$ cat config.mk
export PLATFORM = ihp-sg13g2
export DESIGN_NAME = sram_delay_line
export DESIGN_NICKNAME = d
export VERILOG_FILES = /design/src/rtl/sram_delay_line.sv
export SDC_FILE = /design/constraint.sdc
export NUM_CORES = 1
export LEC_CHECK = 0
export ABC_AREA = 1
export BUFFER_PORTS_ARGS = -buffer_cell sg13g2_buf_2
export CORE_MARGIN = 18
export CORE_UTILIZATION = 55
export CTS_CLUSTER_SIZE = 6
export DETAILED_ROUTE_END_ITERATION = 12
export PLACE_DENSITY = 0.84
export SYNTH_ARGS = -nofsm -noshare
export SYNTH_HDL_FRONTEND = slang
export SYNTH_SLANG_ARGS = --single-unit
$ cat constraint.sdc
create_clock -name clk_clk -period 1.72 [get_ports clk_clk]
set_input_delay 0.344 -clock clk_clk [delete_from_list [all_inputs] [get_ports clk_clk]]
set_output_delay 0.344 -clock clk_clk [all_outputs]
set_load 0.005 [all_outputs]
$ cat src/rtl/sram_delay_line.sv
// Long delay line kept in external SRAM: each sample is written at wr_ptr, then the sample DELAY slots back is read out.
// One sample in flight: 5 cycles per sample with a zero-wait bridge (4 while filling); in_ready stays low until the delayed sample is out.
module sram_delay_line #(
  parameter logic [19:0] BASE_WORD   = 20'h00000,
  parameter int          DEPTH_LOG2  = 10,
  parameter int          DELAY       = 256,
  parameter int          ACK_TIMEOUT = 255
) (
  input  logic        clk_clk,
  input  logic        reset_reset,
  input  logic [15:0] in_data,
  input  logic        in_valid,
  output logic        in_ready,
  output logic [15:0] out_data,
  output logic        out_valid,
  output logic        err_timeout,
  output logic [20:0] bridge_address,
  output logic [1:0]  bridge_byte_enable,
  output logic        bridge_read,
  output logic        bridge_write,
  output logic [15:0] bridge_write_data,
  input  logic        bridge_acknowledge,
  input  logic [15:0] bridge_read_data
);

  localparam int                    TO_W    = $clog2(ACK_TIMEOUT + 1);
  localparam logic [DEPTH_LOG2-1:0] DELAY_P = DEPTH_LOG2'(DELAY);
  localparam logic [TO_W-1:0]       TO_LAST = TO_W'(ACK_TIMEOUT - 1);

  typedef enum logic [2:0] {
    S_IDLE,
    S_WRITE,
    S_GAP,
    S_READ,
    S_OUT
  } state_t;

  state_t                state, state_nxt;
  logic [DEPTH_LOG2-1:0] wr_ptr;
  logic [DEPTH_LOG2-1:0] rd_ptr;
  logic [DEPTH_LOG2-1:0] cmd_ptr;
  logic [DEPTH_LOG2-1:0] fill;
  logic [15:0]           sample_q;
  logic [15:0]           out_q;
  logic [TO_W-1:0]       to_cnt;
  logic                  err_q;
  logic                  cmd_active;
  logic                  timed_out;
  logic                  fill_full;
  logic [19:0]           cmd_word;

  assign rd_ptr     = wr_ptr - DELAY_P;
  assign fill_full  = (fill >= DELAY_P);
  assign cmd_active = (state == S_WRITE) || (state == S_READ);
  // Expires on the last permitted command cycle, so the command is held exactly ACK_TIMEOUT cycles.
  assign timed_out  = cmd_active && !bridge_acknowledge && (to_cnt == TO_LAST);

  always_comb begin
    state_nxt = state;
    case (state)
      S_IDLE:  if (in_valid) state_nxt = S_WRITE;
      S_WRITE: if (bridge_acknowledge || timed_out) state_nxt = S_GAP;
      S_GAP:   state_nxt = fill_full ? S_READ : S_OUT;
      S_READ:  if (bridge_acknowledge || timed_out) state_nxt = S_OUT;
      S_OUT:   state_nxt = S_IDLE;
      default: state_nxt = S_IDLE;
    endcase
  end

  always_ff @(posedge clk_clk) begin
    if (reset_reset) begin
      state    <= S_IDLE;
      wr_ptr   <= '0;
      fill     <= '0;
      sample_q <= '0;
      out_q    <= '0;
      to_cnt   <= '0;
      err_q    <= 1'b0;
    end else begin
      state <= state_nxt;
      if (state == S_IDLE && in_valid) sample_q <= in_data;
      // Any cycle that does not stay in the same command state restarts the count.
      if (cmd_active && state_nxt == state) to_cnt <= to_cnt + TO_W'(1);
      else                                  to_cnt <= '0;
      if (timed_out) err_q <= 1'b1;
      if (state == S_GAP && !fill_full) out_q <= 16'h0000;
      if (state == S_READ) begin
        if (bridge_acknowledge) out_q <= bridge_read_data;
        else if (timed_out)     out_q <= 16'h0000;
      end
      if (state == S_OUT) begin
        wr_ptr <= wr_ptr + DEPTH_LOG2'(1);
        if (fill != DELAY_P) fill <= fill + DEPTH_LOG2'(1);
      end
    end
  end

  assign cmd_ptr  = (state == S_READ) ? rd_ptr : wr_ptr;
  assign cmd_word = BASE_WORD + 20'(cmd_ptr);

  assign in_ready           = (state == S_IDLE) && !reset_reset;
  assign out_valid          = (state == S_OUT);
  assign out_data           = out_q;
  assign err_timeout        = err_q;
  assign bridge_write       = (state == S_WRITE);
  assign bridge_read        = (state == S_READ);
  assign bridge_byte_enable = cmd_active ? 2'b11 : 2'b00;
  assign bridge_address     = cmd_active ? {cmd_word, 1'b0} : 21'd0;
  assign bridge_write_data  = (state == S_WRITE) ? sample_q : 16'h0000;

endmodule

# Yosys cells after proc, flatten, opt, wreduce, memory -nomap -nowiden
# Index checks and enable logic that the tools add are counted.
word_totals:
  inputBits: 36
  register_bits: 64
  word_cells: 47
  output_inout_bits: 60
op_classes:
  n_mux: 13
  n_addsub: 4
  n_lt_le_gt_ge: 1
  reduce_logical: 14
  eq_ne: 7
  n_bitwise: 1
ops:
  columns: ["cell", "count"]
  rows:
  - ["$mux W16", 5]
  - ["$add A10 B1 Y10 const B", 2]
  - ["$mux W3", 4]
  - ["$pmux W3 S4", 1]
  - ["$mux W11", 1]
  - ["$ge A10 B9 Y1 const B", 1]
  - ["$mux W10", 1]
  - ["$ne A10 B9 Y1 const B", 1]
  - ["$sub A10 B9 Y10 const B", 1]
  - ["$add A8 B1 Y8 const B", 1]
  - ["$eq A8 B8 Y1 const B", 1]
  - ["$eq A3 B2 Y1 const B", 2]
  - ["$logic_and A1 B1 Y1", 6]
  - ["$eq A3 B1 Y1 const B", 1]
  - ["$eq A3 B3 Y1", 1]
  - ["$eq A3 B3 Y1 const B", 1]
  - ["$logic_not A1 Y1", 3]
  - ["$logic_not A3 Y1", 1]
  - ["$logic_or A1 B1 Y1", 2]
  - ["$mux W2", 1]
  - ["$reduce_and A2 Y1", 1]
  - ["$reduce_or A2 Y1", 1]
  - ["$not A1 Y1", 1]

# Depth between registers and ports, before layout
# Gate-level depths: netlist (run 1).
logic_depth:
  ltp_word: 11
  ltp_mapped: 9
  ltp_nobuf: 9

# Least setup slack after synthesis (run 1)
# No wires, ideal clock.
synth_timing:
  kind: "reg-to-output"
  start: "register state[2]"
  end: "output bridge_write_data[10]"
  arrival_ps: 809
  t_required_ps: 1376
  path_stages_with_launch: 8
  setup_slack_ps: 567
  path_buffers: 2
  path_cell_list: "dfrbpq_1 -> inv_2 -> nand2_2 -> buf_2 -> nor2_1 -> inv_2 -> buf_2 -> nor2_1"
synth_between:
  elab_chain_len: 2
synth_rtl:
  columns: ["element", "line_no", "source"]
  rows:
  - ["start: declaration", "38", "state_t state, state_nxt;"]
  - ["start signal: assignment", "80", "state <= state_nxt;"]
  - ["$eq A3 B1 Y1", null, null]
  - ["named net bridge_write", "20", "output logic bridge_write,"]
  - ["$mux W16", "109", "assign bridge_write_data = (state == S_WRITE) ? sample_q : 16'h0000;"]
  - ["end: declaration", "21", "output logic [15:0] bridge_write_data,"]
# The timed path passes the listed nets, and every way through them passes these cells.

# Worst setup path after layout (run 1)
layout_timing:
  start: "register state[0]"
  end: "output bridge_write_data[12]"
layout_between:
  elab_chain_len: 2
layout_rtl:
  columns: ["element", "line_no"]
  rows:
  - ["$eq A3 B1 Y1", "109"]
  - ["$mux W16", "109"]
# No other way between the ends.

==> results of run 1 <==
==> final cells by class <==
type                       count  area share (%)
clock buffer                  17            5.29
multi-input combinational    238            28.5
inverter                      49            3.65
tie                           75            7.35
sequential                    64            42.3
timing repair buffer         111            12.9
==> cell usage in the layout, fill, tap and decap left out <==
cell type,n
sg13g2_nand3_1,24
sg13g2_a21oi_1,41
sg13g2_nor3_1,22
sg13g2_buf_2,84
sg13g2_nand4_1,2
sg13g2_nor4_1,1
sg13g2_nor2_1,44
sg13g2_dfrbpq_1,64
sg13g2_nand2_1,40
sg13g2_nor2b_1,9
sg13g2_nand2_2,7
sg13g2_buf_8,16
sg13g2_buf_4,1
sg13g2_xnor2_1,5
sg13g2_inv_2,2
sg13g2_tielo,11
sg13g2_tiehi,64
sg13g2_nand3b_1,1
sg13g2_xor2_1,1
sg13g2_nor2_2,10
sg13g2_o21ai_1,25
sg13g2_buf_1,27
sg13g2_inv_1,47
sg13g2_nand2b_1,2
sg13g2_nor3_2,4
==> metal layers <==
| metal | wire, um | vias to the layer above | GRT usage, % |
|---|---|---|---|
| Metal3 | 4700 | 54 | 12.2 |
| Metal1 | - | 1533 | - |
| Metal5 | 0 | - | 0 |
| Metal2 | 6270 | 1229 | 21.9 |
| Metal4 | 231 | 0 | 0.0487 |
==> kinds of logic after synthesis <==
logic type,after synthesis,share of synthesized area (%)
AND/OR/NAND/NOR,166,24.6
other,2,0.252
buffers and inverters,79,8.76
AO/OA/AOI/OAI,66,10.4
flip-flops,64,54.4
XOR/XNOR,6,1.51
==> worst min path at each step <==
stage / endpoint / slack, ns / depth (start not counted)
final: wr_ptr[0] / 0.19 / 2
after global routing: out_data[10] / 0.17 / 3
after CTS: wr_ptr[0] / 0.18 / 2
after detailed placement: sample_q[15] / 0.28 / 2
after global placement: sample_q[12] / 0.28 / 2
after floorplan: sample_q[2] / 0.27 / 2
==> repair_timing <==
item / CTS / global route
resized for setup: 0 / 1
setup buffers: 0 / 0
setup endpoints to repair: 0 / 7
==> critical path, stage by stage, from the launching register on <==
cell and delay, ns:
sg13g2_dfrbpq_1 0.23, sg13g2_nand2_2 0.14, sg13g2_nor2_2 0.11, sg13g2_inv_2 0.09, sg13g2_buf_1 0.15, sg13g2_nor2_1 0.09, sg13g2_buf_2 0.09
==> synthesized netlist by cell type (4+ instances only) <==
library cell / number
sg13g2_nor3_1: 22
sg13g2_buf_1: 24
sg13g2_buf_2: 5
sg13g2_nand2_1: 40
sg13g2_nor3_2: 4
sg13g2_nor2_2: 9
sg13g2_nor2_1: 45
sg13g2_nor2b_1: 9
sg13g2_dfrbpq_1: 64
sg13g2_nand2_2: 7
sg13g2_xnor2_1: 5
sg13g2_a21oi_1: 41
sg13g2_o21ai_1: 25
sg13g2_nand3_1: 24
sg13g2_inv_1: 47
==> registers in the layout, indices dropped and copies added, names as in the netlist <==
| name | cells |
|---|---|
| to_cnt | 8 |
| fill | 10 |
| wr_ptr | 10 |
| err_timeout | 1 |
| out_data | 16 |
| state | 3 |
| sample_q | 16 |
==> power groups by stage <==
stage | clock network, mW | logic [mW] | registers [mW]
2_1_floorplan | 0 | 0.106 | 2.09
3_3_place_gp | 0 | 0.169 | 2.09
3_5_place_dp | 0 | 0.176 | 2.09
4_1_cts | 1.11 | 0.177 | 2.07
5_1_grt | 1.18 | 0.207 | 2.07
6_report | 1.09 | 0.181 | 2.07
==> stage by stage <==
step | util (%) | instances | cell area, um^2 | setup WS, ns
final | 74.1 | 554 | 7410 | 0.150
after CTS | 74.0 | 554 | 7400 | 0.0652
after detailed placement | 70.1 | 537 | 7010 | 0.460
after floorplan | - | 456 | 6290 | 0.567
after global placement | 70.0 | 536 | 7010 | 0.479
after global routing | 74.1 | 554 | 7410 | 0.0465
==> flow_summary.json, run 1 <==
{
  "place_congestion": 0.529,
  "period_share_pct": 91.3,
  "mapped_cell_area_mm2": 0.00576,
  "min_from": "reset_reset",
  "clock_tree.htree_level_count": 4,
  "seq_area_frac_synth_pct": 54.4,
  "hold_buffers": 0,
  "floorplan.core_area_mm2": 0.0100,
  "port_buffers": 84,
  "final_period_minus_worst_setup_slack_ns": 1.57,
  "yosysWarnings": 1,
  "share_of_power_burned_in_the_clock_network_pct": 32.6,
  "power.internal_mw": 2.83,
  "seq_area_mm2": 0.00314,
  "r2r_end": "to_cnt[5]",
  "insertion_delay_ns": 0.33,
  "num-fill-cells": 443,
  "power.share.combinational_pct": 5.4,
  "syn_inst": 383,
  "ys_top_cells_by_area": "sg13g2_dfrbpq_1 54%, sg13g2_a21oi_1 6.5%, sg13g2_nor2_1 5.7%",
  "sequential_power_share_pct": 61.9,
  "timing.hold.ws_ns": 0.190,
  "hold_class": "input port to register",
  "worst_pin_slew_ns": 0.330,
  "fanout_violations": 1,
  "chipHeight_um": 138,
  "r2r_cells": 8,
  "power.switching_uw": 519,
  "ctsLongestPathBuffers": 2,
  "path_max_fanout": 8,
  "detail_route.wl_per_cell_um": 20.2,
  "floorplan.initialDensity_pct": 57.6,
  "finalPower_mw": 3.35,
  "r2r_start": "state[2]",
  "run_status": "complete, but fails checks",
  "drt-initial-drc-count": 200,
  "number_of_synthesized_register_bits": 64,
  "std_cell_rows": 26,
  "power.static_leakage_nw": 207,
  "tns_ns": 0,
  "count_of_max_cap_constraint_violations": 0,
  "multiInputGateArea_mm2": 0.00211,
  "timing.critical_path.from": "state[0]",
  "synth_largest_area_cell": "sg13g2_dfrbpq_1",
  "grt_antenna_before_repair": 0,
  "failed_checks": "max-fanout violations",
  "critical_path.startpoint_type": "register",
  "grt_overflow_total": 0,
  "crit_arrival_ns": 1.23,
  "yosysUniqueCellTypes": 24,
  "worst_setup_path_end_kind": "primary output",
  "number_of_global_route_vias_before_repair": 2859,
  "antenna-diode-count": 0,
  "clock_root_buffer_master": "sg13g2_buf_4",
  "firstDrtPassIters": 6,
  "synthesis.area_per_instance_um2": 15.0,
  "vdd_ir_drop_max_v": 0.00358,
  "fmax_mhz": 637,
  "cts_made_buffers": 17,
  "detailedPlacementHpwl_mm": 8.99,
  "ys.flop_type": "sg13g2_dfrbpq_1",
  "critical_path.endpoint": "bridge_write_data[12]",
  "drive_gt1_share_pct": 22.4,
  "number_of_nets_with_antenna_violations_after_routing": 0,
  "p_sw_share_pct": 15.5,
  "drcViolationCount": 0,
  "per_cell_via_count_in_the_routed_design": 5.08,
  "clk_pin_slew_ns": 0.03,
  "die-area_mm2": 0.0191,
  "worst_setup_slack_for_register_to_register_paths_ns": 0.51,
  "num_tap_cells": 0,
  "cp.required_ns": 1.38,
  "power.density_cell_area_mw_per_mm2": 452,
  "clock_sink_count": 64,
  "area_growth_pct": 28.6,
  "grt_pass1_wl_mm": 17.7,
  "detail_route.wirelength_mm": 11.2,
  "synth.top_cell.area_share_pct": 54.4,
  "slew_viol_final": 0,
  "setup_repair_after_global_routing_missed_its_margin": "no",
  "num-nets-final": 592,
  "ios": 96,
  "setup_viol": 0,
  "worst_clock_skew_ns": 0.00440,
  "finalHoldViolCount": 0,
  "die_w_um": 138,
  "grt_start_max_net_pins": 17,
  "routed-via-count": 2816,
  "grtUsageTotal_pct": 8.24,
  "path_class": "register to primary output",
  "slew_headroom_pct": 86.8,
  "cts_tree": "done"
}
No activity file was read; power rests on OpenSTA's default activity.
==> run 2: changes to the inputs <==
Settings changed: CORE_MARGIN 18 to 35, HOLD_SLACK_MARGIN from default to 0.03.
==> flow_summary.json, run 2 (synthesis results as in run 1) <==
{
  "clock_tree.htree_level_count": 4,
  "setup_viol": 0,
  "detailedPlacementHpwl_mm": 10.6,
  "number_of_nets_with_antenna_violations_after_routing": 0,
  "ios": 96,
  "area_growth_pct": 28.0,
  "cts_tree": "done",
  "power.density_cell_area_mw_per_mm2": 454,
  "fmax_mhz": 643,
  "floorplan.initialDensity_pct": 57.3,
  "number_of_global_route_vias_before_repair": 2874,
  "port_buffers": 84,
  "clock_root_buffer_master": "sg13g2_buf_4",
  "count_of_max_cap_constraint_violations": 0,
  "tns_ns": 0,
  "hold_class": "input port to register",
  "place_inst": 530,
  "drt-initial-drc-count": 145,
  "final_core_util_pct": 73.4,
  "mostFrequentLayoutCell": "sg13g2_buf_2",
  "worst_clock_skew_ns": 0.00421,
  "setup_repair_after_global_routing_missed_its_margin": "no",
  "worst_setup_path_end_kind": "primary output",
  "cts_post_setup_buffers_inserted": 0,
  "place_congestion": 0.552,
  "vdd_ir_drop_max_v": 0.0107,
  "finalHoldViolCount": 0,
  "slew_viol_final": 0,
  "place_ws_ns": 0.327,
  "cp.required_ns": 1.38,
  "antenna-diode-count": 0,
  "std_cell_rows": 26,
  "path_class": "register to primary output",
  "worst_pin_slew_ns": 0.299,
  "num_tap_cells": 0,
  "cts_made_buffers": 17,
  "timing.hold.ws_ns": 0.191,
  "grt_overflow_total": 0,
  "floorplan.core_area_mm2": 0.0100,
  "num-nets-final": 585,
  "drcViolationCount": 0,
  "failed_checks": "max-fanout violations",
  "path_max_fanout": 8,
  "run_status": "complete, but fails checks",
  "slew_headroom_pct": 88.1,
  "grt_start_max_net_pins": 17,
  "routed-via-count": 2829,
  "grt_pass1_wl_mm": 19.0,
  "grt_antenna_before_repair": 0,
  "grtUsageTotal_pct": 5.87,
  "ctsLongestPathBuffers": 2,
  "clock_sink_count": 64,
  "period_share_pct": 90.4,
  "worst_slack_ns": 0.166,
  "layout.cells.non_filler": 547,
  "die-area_mm2": 0.0297,
  "layout_common_cells": "85 x sg13g2_buf_2, 64 x sg13g2_dfrbpq_1, 64 x sg13g2_tiehi, 47 x sg13g2_inv_1, 44 x sg13g2_nor2_1",
  "drive_gt1_share_pct": 23.2,
  "clk_pin_slew_ns": 0.03,
  "insertion_delay_ns": 0.33,
  "per_cell_via_count_in_the_routed_design": 5.17,
  "crit_arrival_ns": 1.21,
  "detail_route.wirelength_mm": 12.8,
  "fanout_violations": 1,
  "critical_path.startpoint_type": "register",
  "die_w_um": 172,
  "chipHeight_um": 172,
  "firstDrtPassIters": 5,
  "detail_route.wl_per_cell_um": 23.5,
  "power.static_leakage_nw": 208,
  "final_period_minus_worst_setup_slack_ns": 1.55
}
==> run 2: changes by cell type in the layout (fill, tap and decap cells not counted) <==
cell,previous run,this run
sg13g2_buf_1,27,17
sg13g2_buf_2,84,85
sg13g2_buf_4,1,3
==> run 2: final cells by class <==
cell class / instances / area (um^2)
multi-input cells: 238 / 2110
fillers: 477 / 2670
clock buffers: 17 / 392
repair buffers: 104 / 924
flip-flops and latches: 64 / 3140
tie cells: 75 / 544
inverters: 49 / 270
==> run 2: worst paths after layout <==
| path | start | endpoint | slack, ns | depth (start not counted) |
|---|---|---|---|---|
| max | state[2] | bridge_write_data[11] | 0.17 | 7 |
| max reg2reg | state[2] | out_data[14] | 0.41 | 10 |
| min | reset_reset | state[2] | 0.19 | 2 |
| min reg2reg | sample_q[9] | sample_q[9] | 0.30 | 2 |
==> run 2: critical path: stages, from the launching register on <==
cell and delay, ns:
sg13g2_dfrbpq_1 0.21, sg13g2_inv_2 0.05, sg13g2_nand2_2 0.10, sg13g2_nor2_2 0.12, sg13g2_inv_2 0.08, sg13g2_buf_1 0.15
sg13g2_nor2_1 0.08, sg13g2_buf_2 0.10
==> run 2: where the power goes <==
group	switching, mW	total [mW]	internal, mW
sequential	0.00995	2.07	2.06
combinational	0.118	0.182	0.0641
clock	0.392	1.09	0.699
==> run 2: metrics by stage <==
stage          power [mW]  instance area, um^2
3_5_place_dp         2.27                 6980
5_1_grt              3.45                 7370
2_1_floorplan        2.20                 6290
4_1_cts              3.36                 7370
6_report             3.35                 7370
3_3_place_gp         2.26                 6980
==> run 2: timing repair <==
item                       CTS  global route
gates resized for setup      0             1
setup endpoints to repair    0            10
hold buffers                 0             0
==> run 2: metal layers <==
layer | global-route usage, % | wire length (um) | part of all wire [%]
Metal2 | 13.8 | 6570 | 51
Metal3 | 10.0 | 6060 | 47
Metal4 | 0.0759 | 218 | 1.7
Metal5 | 0 | 0 | 0
==> run 3: changes to the inputs <==
Settings changed: CORE_ASPECT_RATIO from default to 1.25, CORE_UTILIZATION 55 to 57, PLACE_DENSITY 0.84 to 0.87.
==> flow_summary.json, run 3 (synthesis results as in run 1) <==
{
  "run_status": "complete, but fails checks",
  "failed_checks": "max-fanout violations",
  "num-nets-final": 588,
  "place_congestion": 0.577,
  "die-area_mm2": 0.0292,
  "detailedPlacementHpwl_mm": 10.7,
  "per_cell_via_count_in_the_routed_design": 5.12,
  "floorplan.core_area_mm2": 0.00950,
  "number_of_nets_with_antenna_violations_after_routing": 0,
  "vdd_ir_drop_max_v": 0.00635,
  "ctsLongestPathBuffers": 2,
  "cts_made_buffers": 17,
  "clock_root_buffer_master": "sg13g2_buf_4",
  "drive_gt1_share_pct": 22.7,
  "slew_headroom_pct": 88.3,
  "grt_pass1_wl_mm": 19.1,
  "area_growth_pct": 28.3,
  "std_cell_rows": 28,
  "drcViolationCount": 0,
  "grtUsageTotal_pct": 5.92,
  "path_class": "register to primary output",
  "count_of_max_cap_constraint_violations": 0,
  "power.share.combinational_pct": 5.5,
  "fmax_mhz": 633,
  "drt-initial-drc-count": 101,
  "slew_viol_final": 0,
  "grt_antenna_before_repair": 0,
  "layout_common_cells": "84 x sg13g2_buf_2, 64 x sg13g2_dfrbpq_1, 64 x sg13g2_tiehi, 47 x sg13g2_inv_1, 44 x sg13g2_nor2_1",
  "floorplan.initialDensity_pct": 60.6,
  "fanout_violations": 1,
  "power.switching_uw": 510,
  "insertion_delay_ns": 0.32,
  "finalPower_mw": 3.34,
  "antenna-diode-count": 0,
  "setup_repair_after_global_routing_missed_its_margin": "no",
  "grt_overflow_total": 0,
  "cts_post_setup_buffers_inserted": 0,
  "worst_pin_slew_ns": 0.294,
  "seq_area_mm2": 0.00314,
  "worst_path_dominant_cell_family": "buffers and inverters",
  "cts_tree": "done",
  "finalHoldViolCount": 0,
  "clock_tree.htree_level_count": 4,
  "worst_setup_path_end_kind": "primary output",
  "tns_ns": 0,
  "p_sw_share_pct": 15.3,
  "cp.required_ns": 1.38,
  "number_of_global_route_vias_before_repair": 2815,
  "mostFrequentLayoutCell": "sg13g2_buf_2",
  "crit_arrival_ns": 1.24,
  "multiInputGateArea_mm2": 0.00211,
  "timing.critical_path.from": "state[2]",
  "worst_path_buffer_plus_inverter_count": 4,
  "power.density_cell_area_mw_per_mm2": 452,
  "detail_route.wirelength_mm": 12.8,
  "port_buffers": 84,
  "power.internal_mw": 2.83,
  "timing.critical_path.mode_cell": "sg13g2_inv_2",
  "num_tap_cells": 0,
  "detail_route.wl_per_cell_um": 23.3,
  "die_w_um": 160,
  "ios": 96,
  "setup_viol": 0,
  "share_of_power_burned_in_the_clock_network_pct": 32.3,
  "crit_path_cell_trace": "inv_2, nand2_2, nor2_2, inv_2, buf_1, nor2_1, buf_2",
  "r2r_start": "state[1]",
  "period_share_pct": 91.8,
  "slowest_delay_ns": 0.21,
  "chipHeight_um": 182,
  "grt_start_max_net_pins": 17,
  "sequential_power_share_pct": 62.2,
  "hold_class": "input port to register",
  "worst_clock_skew_ns": 0.00284,
  "routed-via-count": 2818,
  "num-fill-cells": 413,
  "clk_pin_slew_ns": 0.03,
  "clock_sink_count": 64,
  "final_period_minus_worst_setup_slack_ns": 1.58,
  "critical_path.startpoint_type": "register",
  "path_max_fanout": 8,
  "critPathSlowestCell": "sg13g2_dfrbpq_1",
  "min_from": "bridge_read_data[14]",
  "power.static_leakage_nw": 174,
  "firstDrtPassIters": 4,
  "worst_setup_slack_for_register_to_register_paths_ns": 0.48
}
## run 3: per-layer routing
metal / part of all wire [%] / GRT usage (%) / up-vias / routed length, um
Metal5: 0 / 0 / - / 0
Metal3: 47 / 10.1 / 70 / 5970
Metal1: - / - / 1523 / -
Metal2: 49 / 13.5 / 1225 / 6280
Metal4: 4.3 / 0.423 / 0 / 546
## run 3: final timing paths
kind / endpoint / cells past startpoint
max: bridge_write_data[15] / 7
min: out_data[14] / 3
max reg2reg: wr_ptr[7] / 9
min reg2reg: sample_q[7] / 2
## run 3: power groups by stage
stage / clock network (mW) / registers (mW) / logic, mW
global placement: 0 / 2.09 / 0.169
detailed placement: 0 / 2.09 / 0.176
global route: 1.16 / 2.07 / 0.206
CTS: 1.10 / 2.07 / 0.177
finish: 1.08 / 2.07 / 0.183
floorplan: 0 / 2.09 / 0.106
## run 3: worst register-to-register path: stages (launching register included)
cell and delay [ns]:
sg13g2_dfrbpq_1 0.22, sg13g2_nor2_2 0.10, sg13g2_nand2_2 0.13, sg13g2_nor2_2 0.12, sg13g2_nand2_2 0.09, sg13g2_nor2_2 0.10
sg13g2_nand2_2 0.10, sg13g2_nor2_2 0.07, sg13g2_nor2_1 0.05, sg13g2_nor3_1 0.13
## run 3: per-stage QoR
| step | utilization [%] | instances | worst slack, ns | area (um^2) | hold slack, ns |
|---|---|---|---|---|---|
| 4_1_cts | 77.7 | 550 | 0.0286 | 7380 | 0.177 |
| 3_3_place_gp | 73.6 | 533 | 0.489 | 6990 | 0.281 |
| 3_5_place_dp | 73.6 | 533 | 0.398 | 6990 | 0.288 |
| 2_1_floorplan | - | 456 | 0.567 | 6290 | 0.269 |
| 5_1_grt | 77.8 | 550 | 0.0192 | 7390 | 0.173 |
| 6_report | 77.8 | 550 | 0.140 | 7390 | 0.201 |
## run 3: area by class of cell
type | instances | share of cell area, %
multi-input cells | 238 | 28.5
tie cells | 75 | 7.37
repair buffers | 107 | 12.7
flip-flops and latches | 64 | 42.4
inverters | 49 | 3.66
clock buffers | 17 | 5.31
## run 3: timing repair
action / CTS / global route
endpoints found under the setup margin: 0 / 15
endpoints found under the hold margin: 0 / 0
resized for setup: 0 / 1
hold buffers: 0 / 0
